===== src/rtl/sar_pkg.sv =====
// Shared definitions for the SAR conversion controller.
//   sar_state_e    : controller states
//   CNT_W          : width of the sample-phase down-counter (covers 1..15 cycles)
//   sar_params_ok  : legality of the NBITS / SAMPLE_CYCLES parameter pair,
//                    evaluated at elaboration by the top level
package sar_pkg;

   typedef enum logic [1:0] {
      ST_IDLE   = 2'd0,
      ST_SAMPLE = 2'd1,
      ST_CONV   = 2'd2,
      ST_DONE   = 2'd3
   } sar_state_e;

   localparam int CNT_W = $clog2(16);

   function automatic bit sar_params_ok(input int nbits, input int sample_cycles);
      return (nbits >= 2) && (nbits <= 12) &&
             (sample_cycles >= 1) && (sample_cycles <= 15);
   endfunction

endpackage


===== src/rtl/sar_trial_shifter.sv =====
// One-hot trial shift register with per-bit result capture.
//   clk      : conversion clock
//   rst_n    : synchronous active-low reset, clears trial and res
//   clear    : clear trial and res (end of conversion)
//   load     : start a conversion: trial = MSB one-hot, res = 0
//   shift    : capture comp_in into the bit under trial, then move trial right
//   comp_in  : comparator decision for the bit under trial
//   trial    : one-hot bit under trial (0 outside a conversion)
//   res      : result bits decided so far
//   res_nxt  : res with the current decision merged in; only meaningful while
//              shift is high, used to register the final word without a wait cycle
//   last     : the LSB is under trial
module sar_trial_shifter
   import sar_pkg::*;
#(
   parameter int NBITS = 6
) (
   input  logic             clk,
   input  logic             rst_n,
   input  logic             clear,
   input  logic             load,
   input  logic             shift,
   input  logic             comp_in,
   output logic [NBITS-1:0] trial,
   output logic [NBITS-1:0] res,
   output logic [NBITS-1:0] res_nxt,
   output logic             last
);

   localparam logic [NBITS-1:0] MSB_ONEHOT = {1'b1, {(NBITS-1){1'b0}}};

   assign res_nxt = (res & ~trial) | (trial & {NBITS{comp_in}});
   assign last    = trial[0];

   always_ff @(posedge clk) begin
      if (!rst_n) begin
         trial <= '0;
         res   <= '0;
      end else if (clear) begin
         trial <= '0;
         res   <= '0;
      end else if (load) begin
         trial <= MSB_ONEHOT;
         res   <= '0;
      end else if (shift) begin
         trial <= trial >> 1;
         res   <= res_nxt;
      end
   end

endmodule


===== src/rtl/sar_ctrl_param.sv =====
// Parametrised successive-approximation register controller.
//   clk      : conversion clock
//   rst_n    : synchronous active-low reset
//   start    : request one conversion (honoured only in IDLE)
//   cont     : continuous mode, examined in DONE
//   comp_in  : comparator decision, 1 keeps the bit under trial
//   comp_en  : comparator enable, high through CONV
//   sample   : sample-phase strobe
//   sw / swb : DAC switch controls (MSB first) and their complement
//   busy     : conversion in progress (SAMPLE, CONV, DONE)
//   data     : last completed result, held until the next DONE
//   valid    : one-cycle pulse coinciding with a data update
//
// state  | meaning
// IDLE   | waiting for start; strobes low, res = 0
// SAMPLE | input tracking for SAMPLE_CYCLES cycles, sw all ones
// CONV   | one bit decided per cycle, MSB first
// DONE   | result registered, valid high; loop to SAMPLE when cont
module sar_ctrl_param
   import sar_pkg::*;
#(
   parameter int NBITS         = 6,
   parameter int SAMPLE_CYCLES = 1
) (
   input  logic             clk,
   input  logic             rst_n,
   input  logic             start,
   input  logic             cont,
   input  logic             comp_in,
   output logic             comp_en,
   output logic             sample,
   output logic [NBITS-1:0] sw,
   output logic [NBITS-1:0] swb,
   output logic             busy,
   output logic [NBITS-1:0] data,
   output logic             valid
);

   generate
      if (!sar_params_ok(NBITS, SAMPLE_CYCLES)) begin : g_bad_params
         $error("sar_ctrl_param: illegal NBITS/SAMPLE_CYCLES combination");
      end
   endgenerate

   localparam logic [CNT_W-1:0] CNT_LOAD = CNT_W'(SAMPLE_CYCLES - 1);

   sar_state_e       state;
   sar_state_e       state_nxt;
   logic [CNT_W-1:0] cnt;

   logic             sh_clear;
   logic             sh_load;
   logic             sh_shift;
   logic [NBITS-1:0] trial;
   logic [NBITS-1:0] res;
   logic [NBITS-1:0] res_nxt;
   logic             last;

   sar_trial_shifter #(
      .NBITS (NBITS)
   ) u_shifter (
      .clk     (clk),
      .rst_n   (rst_n),
      .clear   (sh_clear),
      .load    (sh_load),
      .shift   (sh_shift),
      .comp_in (comp_in),
      .trial   (trial),
      .res     (res),
      .res_nxt (res_nxt),
      .last    (last)
   );

   always_ff @(posedge clk) begin
      if (!rst_n) begin
         state <= ST_IDLE;
      end else begin
         state <= state_nxt;
      end
   end

   always_comb begin
      state_nxt = state;
      case (state)
         ST_IDLE:   if (start) state_nxt = ST_SAMPLE;
         ST_SAMPLE: if (cnt == '0) state_nxt = ST_CONV;
         ST_CONV:   if (last) state_nxt = ST_DONE;
         ST_DONE:   state_nxt = cont ? ST_SAMPLE : ST_IDLE;
         default:   state_nxt = ST_IDLE;
      endcase
   end

   always_comb begin
      sample   = (state == ST_SAMPLE);
      comp_en  = (state == ST_CONV);
      busy     = (state != ST_IDLE);
      sh_load  = (state == ST_SAMPLE) && (cnt == '0);
      sh_shift = (state == ST_CONV);
      // Clearing in DONE keeps res at zero through IDLE and the next SAMPLE.
      sh_clear = (state == ST_DONE);
   end

   // Reloaded on every entry into SAMPLE, from IDLE or from DONE.
   always_ff @(posedge clk) begin
      if (!rst_n) begin
         cnt <= '0;
      end else if ((state_nxt == ST_SAMPLE) && (state != ST_SAMPLE)) begin
         cnt <= CNT_LOAD;
      end else if ((state == ST_SAMPLE) && (cnt != '0)) begin
         cnt <= cnt - CNT_W'(1);
      end
   end

   // Registered on the final CONV edge so data and valid both appear in DONE.
   always_ff @(posedge clk) begin
      if (!rst_n) begin
         valid <= 1'b0;
         data  <= '0;
      end else begin
         valid <= (state == ST_CONV) && last;
         if ((state == ST_CONV) && last) begin
            data <= res_nxt;
         end
      end
   end

   assign sw  = {NBITS{sample}} | trial | res;
   assign swb = ~sw;

endmodule


===== config.mk =====
export PLATFORM = asap7
export DESIGN_NAME = sar_ctrl_param
export DESIGN_NICKNAME = d
export VERILOG_FILES = /design/src/rtl/sar_pkg.sv /design/src/rtl/sar_trial_shifter.sv /design/src/rtl/sar_ctrl_param.sv
export SDC_FILE = /design/constraint.sdc
export NUM_CORES = 1
export LEC_CHECK = 0
export ABC_AREA = 1
export BUFFER_PORTS_ARGS = -buffer_cell BUFx2_ASAP7_75t_R
export CORE_MARGIN = 1
export CORE_UTILIZATION = 50
export CORNER = BC
export DETAILED_ROUTE_END_ITERATION = 10
export GPL_ROUTABILITY_DRIVEN = 0
export PLACE_DENSITY = 0.74
export SYNTH_ARGS = -nofsm -noshare
export SYNTH_HDL_FRONTEND = slang
export SYNTH_SLANG_ARGS = --single-unit

===== constraint.sdc =====
# times in ps, capacitances in fF
create_clock -name clk -period 190 [get_ports clk]
set_input_delay 28.5 -clock clk [delete_from_list [all_inputs] [get_ports clk]]
set_output_delay 28.5 -clock clk [all_outputs]
set_load 1 [all_outputs]

After elaboration in Yosys (flattened, before gate mapping)
Cells that the tools add are included.
{ "classes": {"addsub": 1, "n_eq_ne": 5, "muxes": 7, "bitwise": 8, "n_reduce_logical": 12} }
{ "op_table": {"columns": ["operator", "count"], "rows": [
  ["$or 6x6->6", 3],
  ["$and 6x6->6", 2],
  ["$mux 6", 2],
  ["$not 6->6", 2],
  ["$pmux 2 s4", 1],
  ["$mux 2", 3],
  ["$eq 2x1->1 const B", 2],
  ["$eq 2x2->1 const B", 2],
  ["$logic_and 1x1->1", 4],
  ["$logic_not 4->1", 1],
  ["$reduce_bool 2->1", 2],
  ["$reduce_bool 4->1", 1],
  ["$reduce_or 2->1", 2],
  ["$sub 4x1->4 const B", 1],
  ["$reduce_or 3->1", 1],
  ["$logic_not 2->1", 1],
  ["$ne 2x1->1 const B", 1],
  ["$mux 1", 1],
  ["$not 1->1", 1]
]} }
{ "totals": {"ff_bits": 25, "in_bits": 5, "out_inout_bits": 22, "word_cells": 40} }

Logic depth before layout (Yosys ltp)
Gate-level depths: netlist (run 1).
{ "depth": {"ltp_word": 6, "depth_mapped": 8, "ltp_nobuf": 6} }

Hierarchy
A second synthesis (run 1) with hierarchy kept.
{ "unflattened": {"hier_cells": 182, "area_unflattened_um2": 23.168} }
{ "by_module_without_submodules": {"columns": ["module", "n_inst", "cells_per_inst", "area_each_um2", "seq_area_each_um2"], "rows": [
  ["sar_trial_shifter", 1, 92, 11.620, 3.499],
  ["sar_ctrl_param", 1, 90, 11.547, 3.791]
]} }

Worst setup path after synthesis (run 1)
OpenSTA, ideal clock, no wires.
{ "synth_path": {"kind": "reg-to-reg", "startpoint": "reg state[1]", "endpoint": "reg u_shifter.res[0]", "setup_ps": 15.4, "t_arrival_ps": 150.1, "required_time_ps": 174.6, "path_slack_ps": 24.5, "path_stages_with_launch": 9, "n_path_buf": 2, "period_less_slack_ps": 165.5, "cell_sequence": "DFFHQNx1 -> BUFx6f -> INVx5 -> NOR2x2 -> AND3x4 -> NAND2x2 -> NAND2x2 -> BUFx6f -> NOR2x1"} }
{ "synth_between": {"elab_chain_cells": 3, "word_cells_on_any_way": 5, "cone_classes": "eq/ne: 3; reduce/logical: 2"} }
{ "synth_rtl": {"columns": ["item", "line", "rtl"], "rows": [
  ["from (decl)", "sar_ctrl_param.sv:47", "sar_state_e state;"],
  ["from (signal assigned)", "sar_ctrl_param.sv:78", "state <= state_nxt;"],
  ["$eq 2x1->1", null, null],
  ["named net sample", "sar_ctrl_param.sv:31", "output logic sample,"],
  ["$logic_and 1x1->1", "sar_ctrl_param.sv:97", "sh_load = (state == ST_SAMPLE) && (cnt == '0);"],
  ["$reduce_or 3->1 (no source line)", null, null],
  ["to (signal assigned)", "sar_trial_shifter.sv:47", "res <= res_nxt;"],
  ["to (decl)", "sar_trial_shifter.sv:25", "output logic [NBITS-1:0] res,"]
]} }
The timed path passes the listed nets, and every way through them passes these cells.
A chain may end at the register's enable or synchronous reset.

Final worst setup path (run 1)
{ "layout_path": {"startpoint": "reg state[1]", "endpoint": "out sw[0]"} }
{ "layout_between": {"elab_chain_cells": 3} }
{ "layout_rtl": {"columns": ["item", "line", "rtl"], "rows": [
  ["$eq 2x1->1", "sar_ctrl_param.sv:94", "sample = (state == ST_SAMPLE);"],
  ["$or 6x6->6 (2 in a row)", "sar_ctrl_param.sv:127", "assign sw = {NBITS{sample}} | trial | res;"],
  ["to (decl)", "sar_ctrl_param.sv:32", "output logic [NBITS-1:0] sw,"]
]} }
Every way passes these cells.

==> key figures, run 1 <==
STA
  • Final setup viols: 0
  • Final period util: 99.58%
  • Fmax: 5285 MHz
  • Min Tclk post-route: 189.2 ps
  • RSZ-0062 raised after global routing: true
  • Slew @ Worst Pin: 53.22 ps
  • Final Slew Violations: 0
  • Hold Vio Cnt, Final: 0
  • Slew HR: 83.37%
  • Max Clock Skew: 2.634 ps

GRT
  • Vias in the first global route: 1,176
  • M2 global-route usage: 12.66%
  • M3 GRT Util: 11.51%
  • Global route hottest layer: M2
  • M4 Track Usage GR: 1.825%
  • First-pass GRT wire length: 493 µm
  • GRT overflow: 0
  • Largest net degree at the start of global routing: 17
  • Total GRT Usage: 5.963%

Critical path
  • Maximum fanout along the worst path: 5
  • R2r endpoint: u_shifter.trial[2]
  • Critical Path End Type: primary output
  • Crit path kind: register to primary output
  • WP data required: 162 ps
  • CP arrival: 161 ps
  • Startpoint Class: register
  • R2R setup slack: 14 ps
  • Worst r2r src: state[1]
  • Worst reg2reg path depth: 6

Yosys
  • Synth warnings: 1
  • Post-Synthesis Cells: 148
  • Syn Area/Cell: 0.1244 µm²
  • Area of the mapped netlist: 18.42 µm²
  • #FFs+latches synth: 25
  • Synth Net Count: 153
  • Post-synthesis cell type count: 20
  • Sequential share of the synthesized area: 39.59%

Clocking
  • Hold-fix buffers, CTS: 0
  • CTS sink count: 25
  • Clk buf depth: 2
  • Clock H-tree levels: 1
  • Clk Latency, worst-skew pair: 36 ps
  • CTS buffer count: 3
  • CTS root buf: BUFx2
  • CTS clk-pin slew, worst paths: 29 ps
  • CTS tree: done

Routing
  • Post-route ant nets: 0
  • DR DRC count: 0
  • Number of detailed-route iterations in the first pass: 2
  • Vias/cell: 5.606
  • Via count: 1,267
  • DRT iter0 DRCs: 5
  • Average wire per standard cell: 1.341 µm
  • Total Wirelength: 303 µm

Hold path
  • Hold Path Stages: 2
  • Min-delay worst type: primary input to register
  • Hold Startpoint: rst_n
  • Hold-critical path endpoint: data[0]

Job
  • Max Cap Viol: 0

Floorplan
  • I/O pin total: 27
  • Width of the chip: 8.068 µm
  • Core footprint: 35.60 µm²
  • Row count: 22
  • Initial Util: 51.72%
  • Die Y: 8.068 µm
  • Die area: 65.09 µm²

Final layout
  • Final core utilization: 62.57%
  • Register area: 7.305 µm²
  • Number of fill cells: 197
  • P&R area growth vs syn: 20.98%
  • Ant diodes: 0
  • Ratio of cells with drive above 1 in the final layout: 36.26%
  • Multi-input logic area: 9.375 µm²
  • Nets: 188

Status
  • Outcome: complete, no violations

Placement
  • Port-buffer cells: 26
  • Final HPWL DP: 239.3 µm

Power and ir drop
  • Worst vdd ir: 6.876 mV
  • Pwr dens: 23,420 nW/µm²
  • Power, Total: 0.5218 mW
  • P_leak: 14.28 nW
==> cells in the mapped netlist <==
master / instances / share of area (%)
NOR2x1: 28 / 13
DFFHQNx1: 25 / 40
INVx1: 24 / 5.7
OA21x2: 15 / 8.3
NAND2x1: 14 / 6.7
AO21x1: 7 / 3.3
AO22x1: 6 / 4.3
AOI21x1: 5 / 3.2
AND3x1: 4 / 1.9
OAI21x1: 4 / 2.5
AND2x2: 3 / 1.4
BUFx6f: 3 / 2.4
NAND2x2: 2 / 1.6
NOR2x2: 2 / 1.6
AND3x4: 1 / 1.1
BUFx2: 1 / 0.40
BUFx3: 1 / 0.48
INVx5: 1 / 0.55
XNOR2x2: 1 / 0.87
XOR2x2: 1 / 0.87
==> cell families (layout without fill, tap and decap cells) <==
kind of cell / count (synthesis) / after routing / synth area share [%]
DFF: 25 / 25 / 39.59
buffers and inverters: 30 / 64 / 9.501
and+or+nand+nor: 54 / 54 / 27.55
AOI/OAI and AO/OA: 37 / 37 / 21.62
xor gates and xnor gates: 2 / 2 / 1.742
==> cells in the final DEF, fill, tap and decap left out <==
cell	n
NAND2x2	2
AOI21x1	5
NOR2x2	2
AND3x1	4
OA21x2	15
BUFx3	12
XNOR2x2	1
BUFx6f	2
OAI21x1	4
INVx5	1
NOR2x1	28
DFFHQNx2	1
AND2x2	3
AO22x1	6
DFFHQNx1	24
BUFx2	25
INVx1	24
AO21x1	7
NAND2x1	14
XOR2x2	1
AND3x4	1
==> stage by stage <==
| step | cells | cell area [µm²] | hold slack, ps | setup WS [ps] | TNS (ps) |
|---|---|---|---|---|---|
| global route | 226 | 22.28 | 4.863 | -6.030 | -26.83 |
| floorplan | 148 | 18.41 | 31.14 | 24.53 | 0 |
| detailed placement | 216 | 21.26 | 43.63 | 18.33 | 0 |
| CTS | 222 | 21.80 | 6.851 | 0.01239 | 0 |
| global placement | 216 | 21.26 | 43.09 | 21.16 | 0 |
| finish | 226 | 22.28 | 7.653 | 0.7927 | 0 |
==> layer usage <==
layer  wire length (µm)  vias up
M7                    0        -
M1                    -      529
M5                   14        0
M3                  140       66
M4                   23       19
M6                    0        0
M2                  124      653
==> where the power goes <==
| part | switching, mW | internal (mW) |
|---|---|---|
| clock | 0.0585 | 0.0283 |
| combinational | 0.113 | 0.0984 |
| sequential | 0.0118 | 0.212 |
| total | 0.183 | 0.339 |
==> repair_timing <==
action | in CTS | in global routing
pin swaps | 2 | 6
endpoints found under the hold margin | 0 | 0
resized for setup | 2 | 7
setup buffers | 3 | 4
setup endpoints to repair | 14 | 12
==> worst max path at each step <==
stage              from  slack, ps  cells after the start               end
3_5_place_dp   state[1]         18                      6  u_shifter.res[1]
6_report       state[1]        0.8                      4             sw[0]
3_3_place_gp   state[1]         21                      6  u_shifter.res[1]
5_1_grt        state[1]         -6                      4             sw[0]
4_1_cts        state[1]       0.01                      4             sw[0]
2_1_floorplan  state[1]         25                      8  u_shifter.res[0]
==> flip-flops by register name (all words and copies together) (netlist names) <==
signal / cells
cnt: 4
data: 6
state: 2
u_shifter.res: 6
u_shifter.trial: 6
valid: 1
==> worst max-delay path, stage by stage (launching register included) <==
cell      delay [ps]
DFFHQNx2          59
NAND2x1           21
AND3x1            24
INVx1              6
BUFx2             14
==> final cells by class <==
cell class	instances	area share, %
clock buffers	4	1.309
inverters	25	5.170
multi-input cells	93	42.08
flip-flops and latches	25	32.79
well taps	44	5.759
repair buffers	35	12.89
Note: power is estimated with default switching activity, not from simulation.
==> run 2, diff against run 1 <==
--- a/config.mk
+++ b/config.mk
@@ -5,7 +5,6 @@
 export SDC_FILE = /design/constraint.sdc
 export NUM_CORES = 1
 export LEC_CHECK = 0
-export ABC_AREA = 1
 export BUFFER_PORTS_ARGS = -buffer_cell BUFx2_ASAP7_75t_R
 export CORE_MARGIN = 1
 export CORE_UTILIZATION = 50
==> key figures, run 2 <==
Hold path
  • Min-delay worst type: primary input to register

Yosys
  • Synth Flop Type: DFFHQNx1
  • Most frequent cells after synthesis: INVx1 (27), DFFHQNx1 (25), AND3x1 (13), OA211x2 (13), OR3x1 (12)
  • Post-Synthesis Cells: 148 (unchanged)
  • Async S/R FF share, synth: 0% (unchanged)
  • Yosys top cell area share: 40.85% (+1.3 points)
  • Dominant cell type by area after synthesis: DFFHQNx1
  • Leading post-synthesis cells by cell area: DFFHQNx1 (41%), OA211x2 (8.5%), INVx1 (6.6%)
  • Syn Area/Cell: 0.1206 µm² (-3.1%)
  • Sequential share of the synthesized area: 40.85% (+1.3 points)
  • Most frequent cell after synthesis: INVx1
  • Synth Net Count: 153 (unchanged)
  • Area of the mapped netlist: 17.85 µm² (-3.1%)
  • #FFs+latches synth: 25 (unchanged)
  • Synth warnings: 1 (unchanged)
  • Post-synthesis cell type count: 19 (-5.0%)

Placement
  • Placed Area: 20.65 µm² (-2.9%)
  • Port-buffer cells: 26 (unchanged)
  • Worst slack, placed: 14.90 ps (-3.433 ps)
  • Placed cell count: 214 (-0.93%)
  • Final HPWL DP: 249.6 µm (+4.3%)

Routing
  • Number of detailed-route iterations in the first pass: 2 (unchanged)
  • Vias/cell: 6.032 (+7.6%)
  • Post-route ant nets: 0 (unchanged)
  • Average wire per standard cell: 1.479 µm (+10%)
  • Total Wirelength: 324 µm (+6.9%)
  • DRT iter0 DRCs: 18 (+13)
  • Via count: 1,321 (+4.3%)
  • DR DRC count: 0 (unchanged)

GRT
  • Vias in the first global route: 1,272 (+8.2%)
  • Total GRT Usage: 6.856% (+0.89 points)
  • First-pass GRT wire length: 548 µm (+11%)
  • Largest net degree at the start of global routing: 14 (-3)
  • GRT overflow: 0 (unchanged)

STA
  • Final WS setup: 2.581 ps (+1.788 ps)
  • Final period util: 98.64% (-0.94 points)
  • Setup TNS Final: 0 ps (unchanged)
  • Hold Slack: 12.58 ps (+4.922 ps)
  • Min Tclk post-route: 187.4 ps (-1.788 ps)
  • Slew HR: 83.42% (about the same)
  • Max Clock Skew: 3.384 ps (+0.7501 ps)
  • RSZ-0062 raised after global routing: true
  • Final Slew Violations: 0 (unchanged)
  • Final setup viols: 0 (unchanged)
  • Hold Vio Cnt, Final: 0 (unchanged)
  • Slew @ Worst Pin: 53.06 ps (-0.1570 ps)
  • Fmax: 5336 MHz (+0.95%)

Clocking
  • Clk buf depth: 2 (unchanged)
  • CTS buffer count: 3 (unchanged)
  • CTS clk-pin slew, worst paths: 30 ps (about the same)
  • CTS root buf: BUFx2
  • CTS tree: done
  • Clock H-tree levels: 1 (unchanged)
  • Clk Latency, worst-skew pair: 36 ps (about the same)
  • Hold-fix buffers, CTS: 0 (unchanged)
  • CTS sink count: 25 (unchanged)

Final layout
  • Ratio of cells with drive above 1 in the final layout: 41.81% (+5.5 points)
  • Register area: 7.305 µm² (unchanged)
  • P&R area growth vs syn: 19.12%
  • Multi-input logic area: 8.661 µm² (-7.6%)
  • Final core utilization: 63.12% (+0.55 points)
  • Ant diodes: 0 (unchanged)
  • Number of fill cells: 186 (-5.6%)
  • Top flop regs: data (6), u_shifter.res (6), u_shifter.trial (6)
  • Final instance area: 21.26 µm² (-4.6%)
  • Non-Filler Instances: 219 (-3.1%)
  • Most frequent cells in the layout: INVx1 (25), BUFx2 (25), DFFHQNx1 (24)
  • Nets: 183 (-2.7%)

Critical path
  • Crit path kind: register to primary output
  • Crit-path cells: NAND2x2 -> AND3x1 -> INVx1 -> BUFx3
  • Startpoint Class: register
  • Maximum fanout along the worst path: 6 (+1)
  • Critical Path End Type: primary output
  • CP peak stage delay: 57 ps (-2 ps)
  • WP data required: 162 ps (about the same)
  • CP max-delay cell: DFFHQNx2
  • Top cell family by delay on the critical path: flip-flops
  • Buffers and inverters on the worst path: 2 (unchanged)
  • CP arrival: 159 ps (-2 ps)

Power and ir drop
  • Clock Power Share: 18.0% (+1.4 points)
  • Sequential power share: 47.3% (+4.4 points)
  • Net Sw Frac: 32.27% (-2.8 points)
  • Psw: 0.1557 mW (-15%)
  • P_leak: 13.83 nW (-3.1%)
  • Power, Total: 0.4825 mW (-7.5%)
  • Pwr dens: 22,700 nW/µm² (-3.1%)
  • Internal power: 0.3268 mW (-3.5%)
  • Comb power frac: 34.7% (-5.8 points)
  • Worst vdd ir: 5.722 mV (-17%)

Status
  • Outcome: complete, no violations

Floorplan
  • Initial Util: 52.99% (+1.3 points)
  • Width of the chip: 7.974 µm (-1.2%)
  • I/O pin total: 27 (unchanged)
  • Row count: 21 (-4.5%)
  • Die Y: 7.974 µm (-1.2%)
  • Core footprint: 33.68 µm² (-5.4%)
  • Die area: 63.58 µm² (-2.3%)

Job
  • Max Cap Viol: 0 (unchanged)
-- run 2: final cells by class --
type                            instances  share of cell area (%)
Clock buffer                            4                   1.372
Inverter                               28                   6.036
Multi-Input combinational cell         88                   40.74
Sequential cell                        25                   34.36
Tap cell                               42                   5.761
Timing Repair Buffer                   32                   11.73
-- run 2: repair_timing --
item                       CTS  global route
setup buffers                1             0
pin swaps                    1             0
setup endpoints to repair   14             5
resized for setup            5             5
-- run 2: kinds of logic (layout without fill, tap and decap cells) --
group | after synthesis | after routing | synth area share [%]
simple gates | 50 | 50 | 24.59
flops | 25 | 25 | 40.85
compound gates | 38 | 38 | 23.28
buf+inv | 35 | 64 | 11.27
-- run 2: power groups by stage --
stage	registers (mW)	clock network (mW)	logic (mW)
floorplan	0.233	0	0.119
global placement	0.237	0	0.156
detailed placement	0.237	0	0.156
CTS	0.228	0.0889	0.164
global route	0.229	0.0928	0.176
finish	0.228	0.0868	0.167
-- run 2: worst register-to-register path: stages, from the launching register on --
cell,delay [ps]
DFFHQNx2,56
BUFx3,22
AND3x1,23
BUFx3,21
AND4x1,23
OA21x2,16
-- run 2: path summary, 6_finish.rpt --
path                                          to  slack (ps)        startpoint  depth (start not counted)
worst max register to register            cnt[2]          23          state[1]                          5
worst max-delay path                       sw[4]           3          state[1]                          4
worst min-delay path                    state[1]          13             rst_n                          2
worst min register to register  u_shifter.res[5]          47  u_shifter.res[5]                          2
-- run 2: routing by layer --
| metal | track usage, % | wire (µm) | vias up |
|---|---|---|---|
| M3 | 13.47 | 148 | 55 |
| M7 | 0 | 0 | - |
| M2 | 15.94 | 138 | 704 |
| M4 | 2.322 | 22 | 17 |
| M1 | - | - | 545 |
| M5 | 1.868 | 14 | 0 |
| M6 | 0 | 0 | 0 |
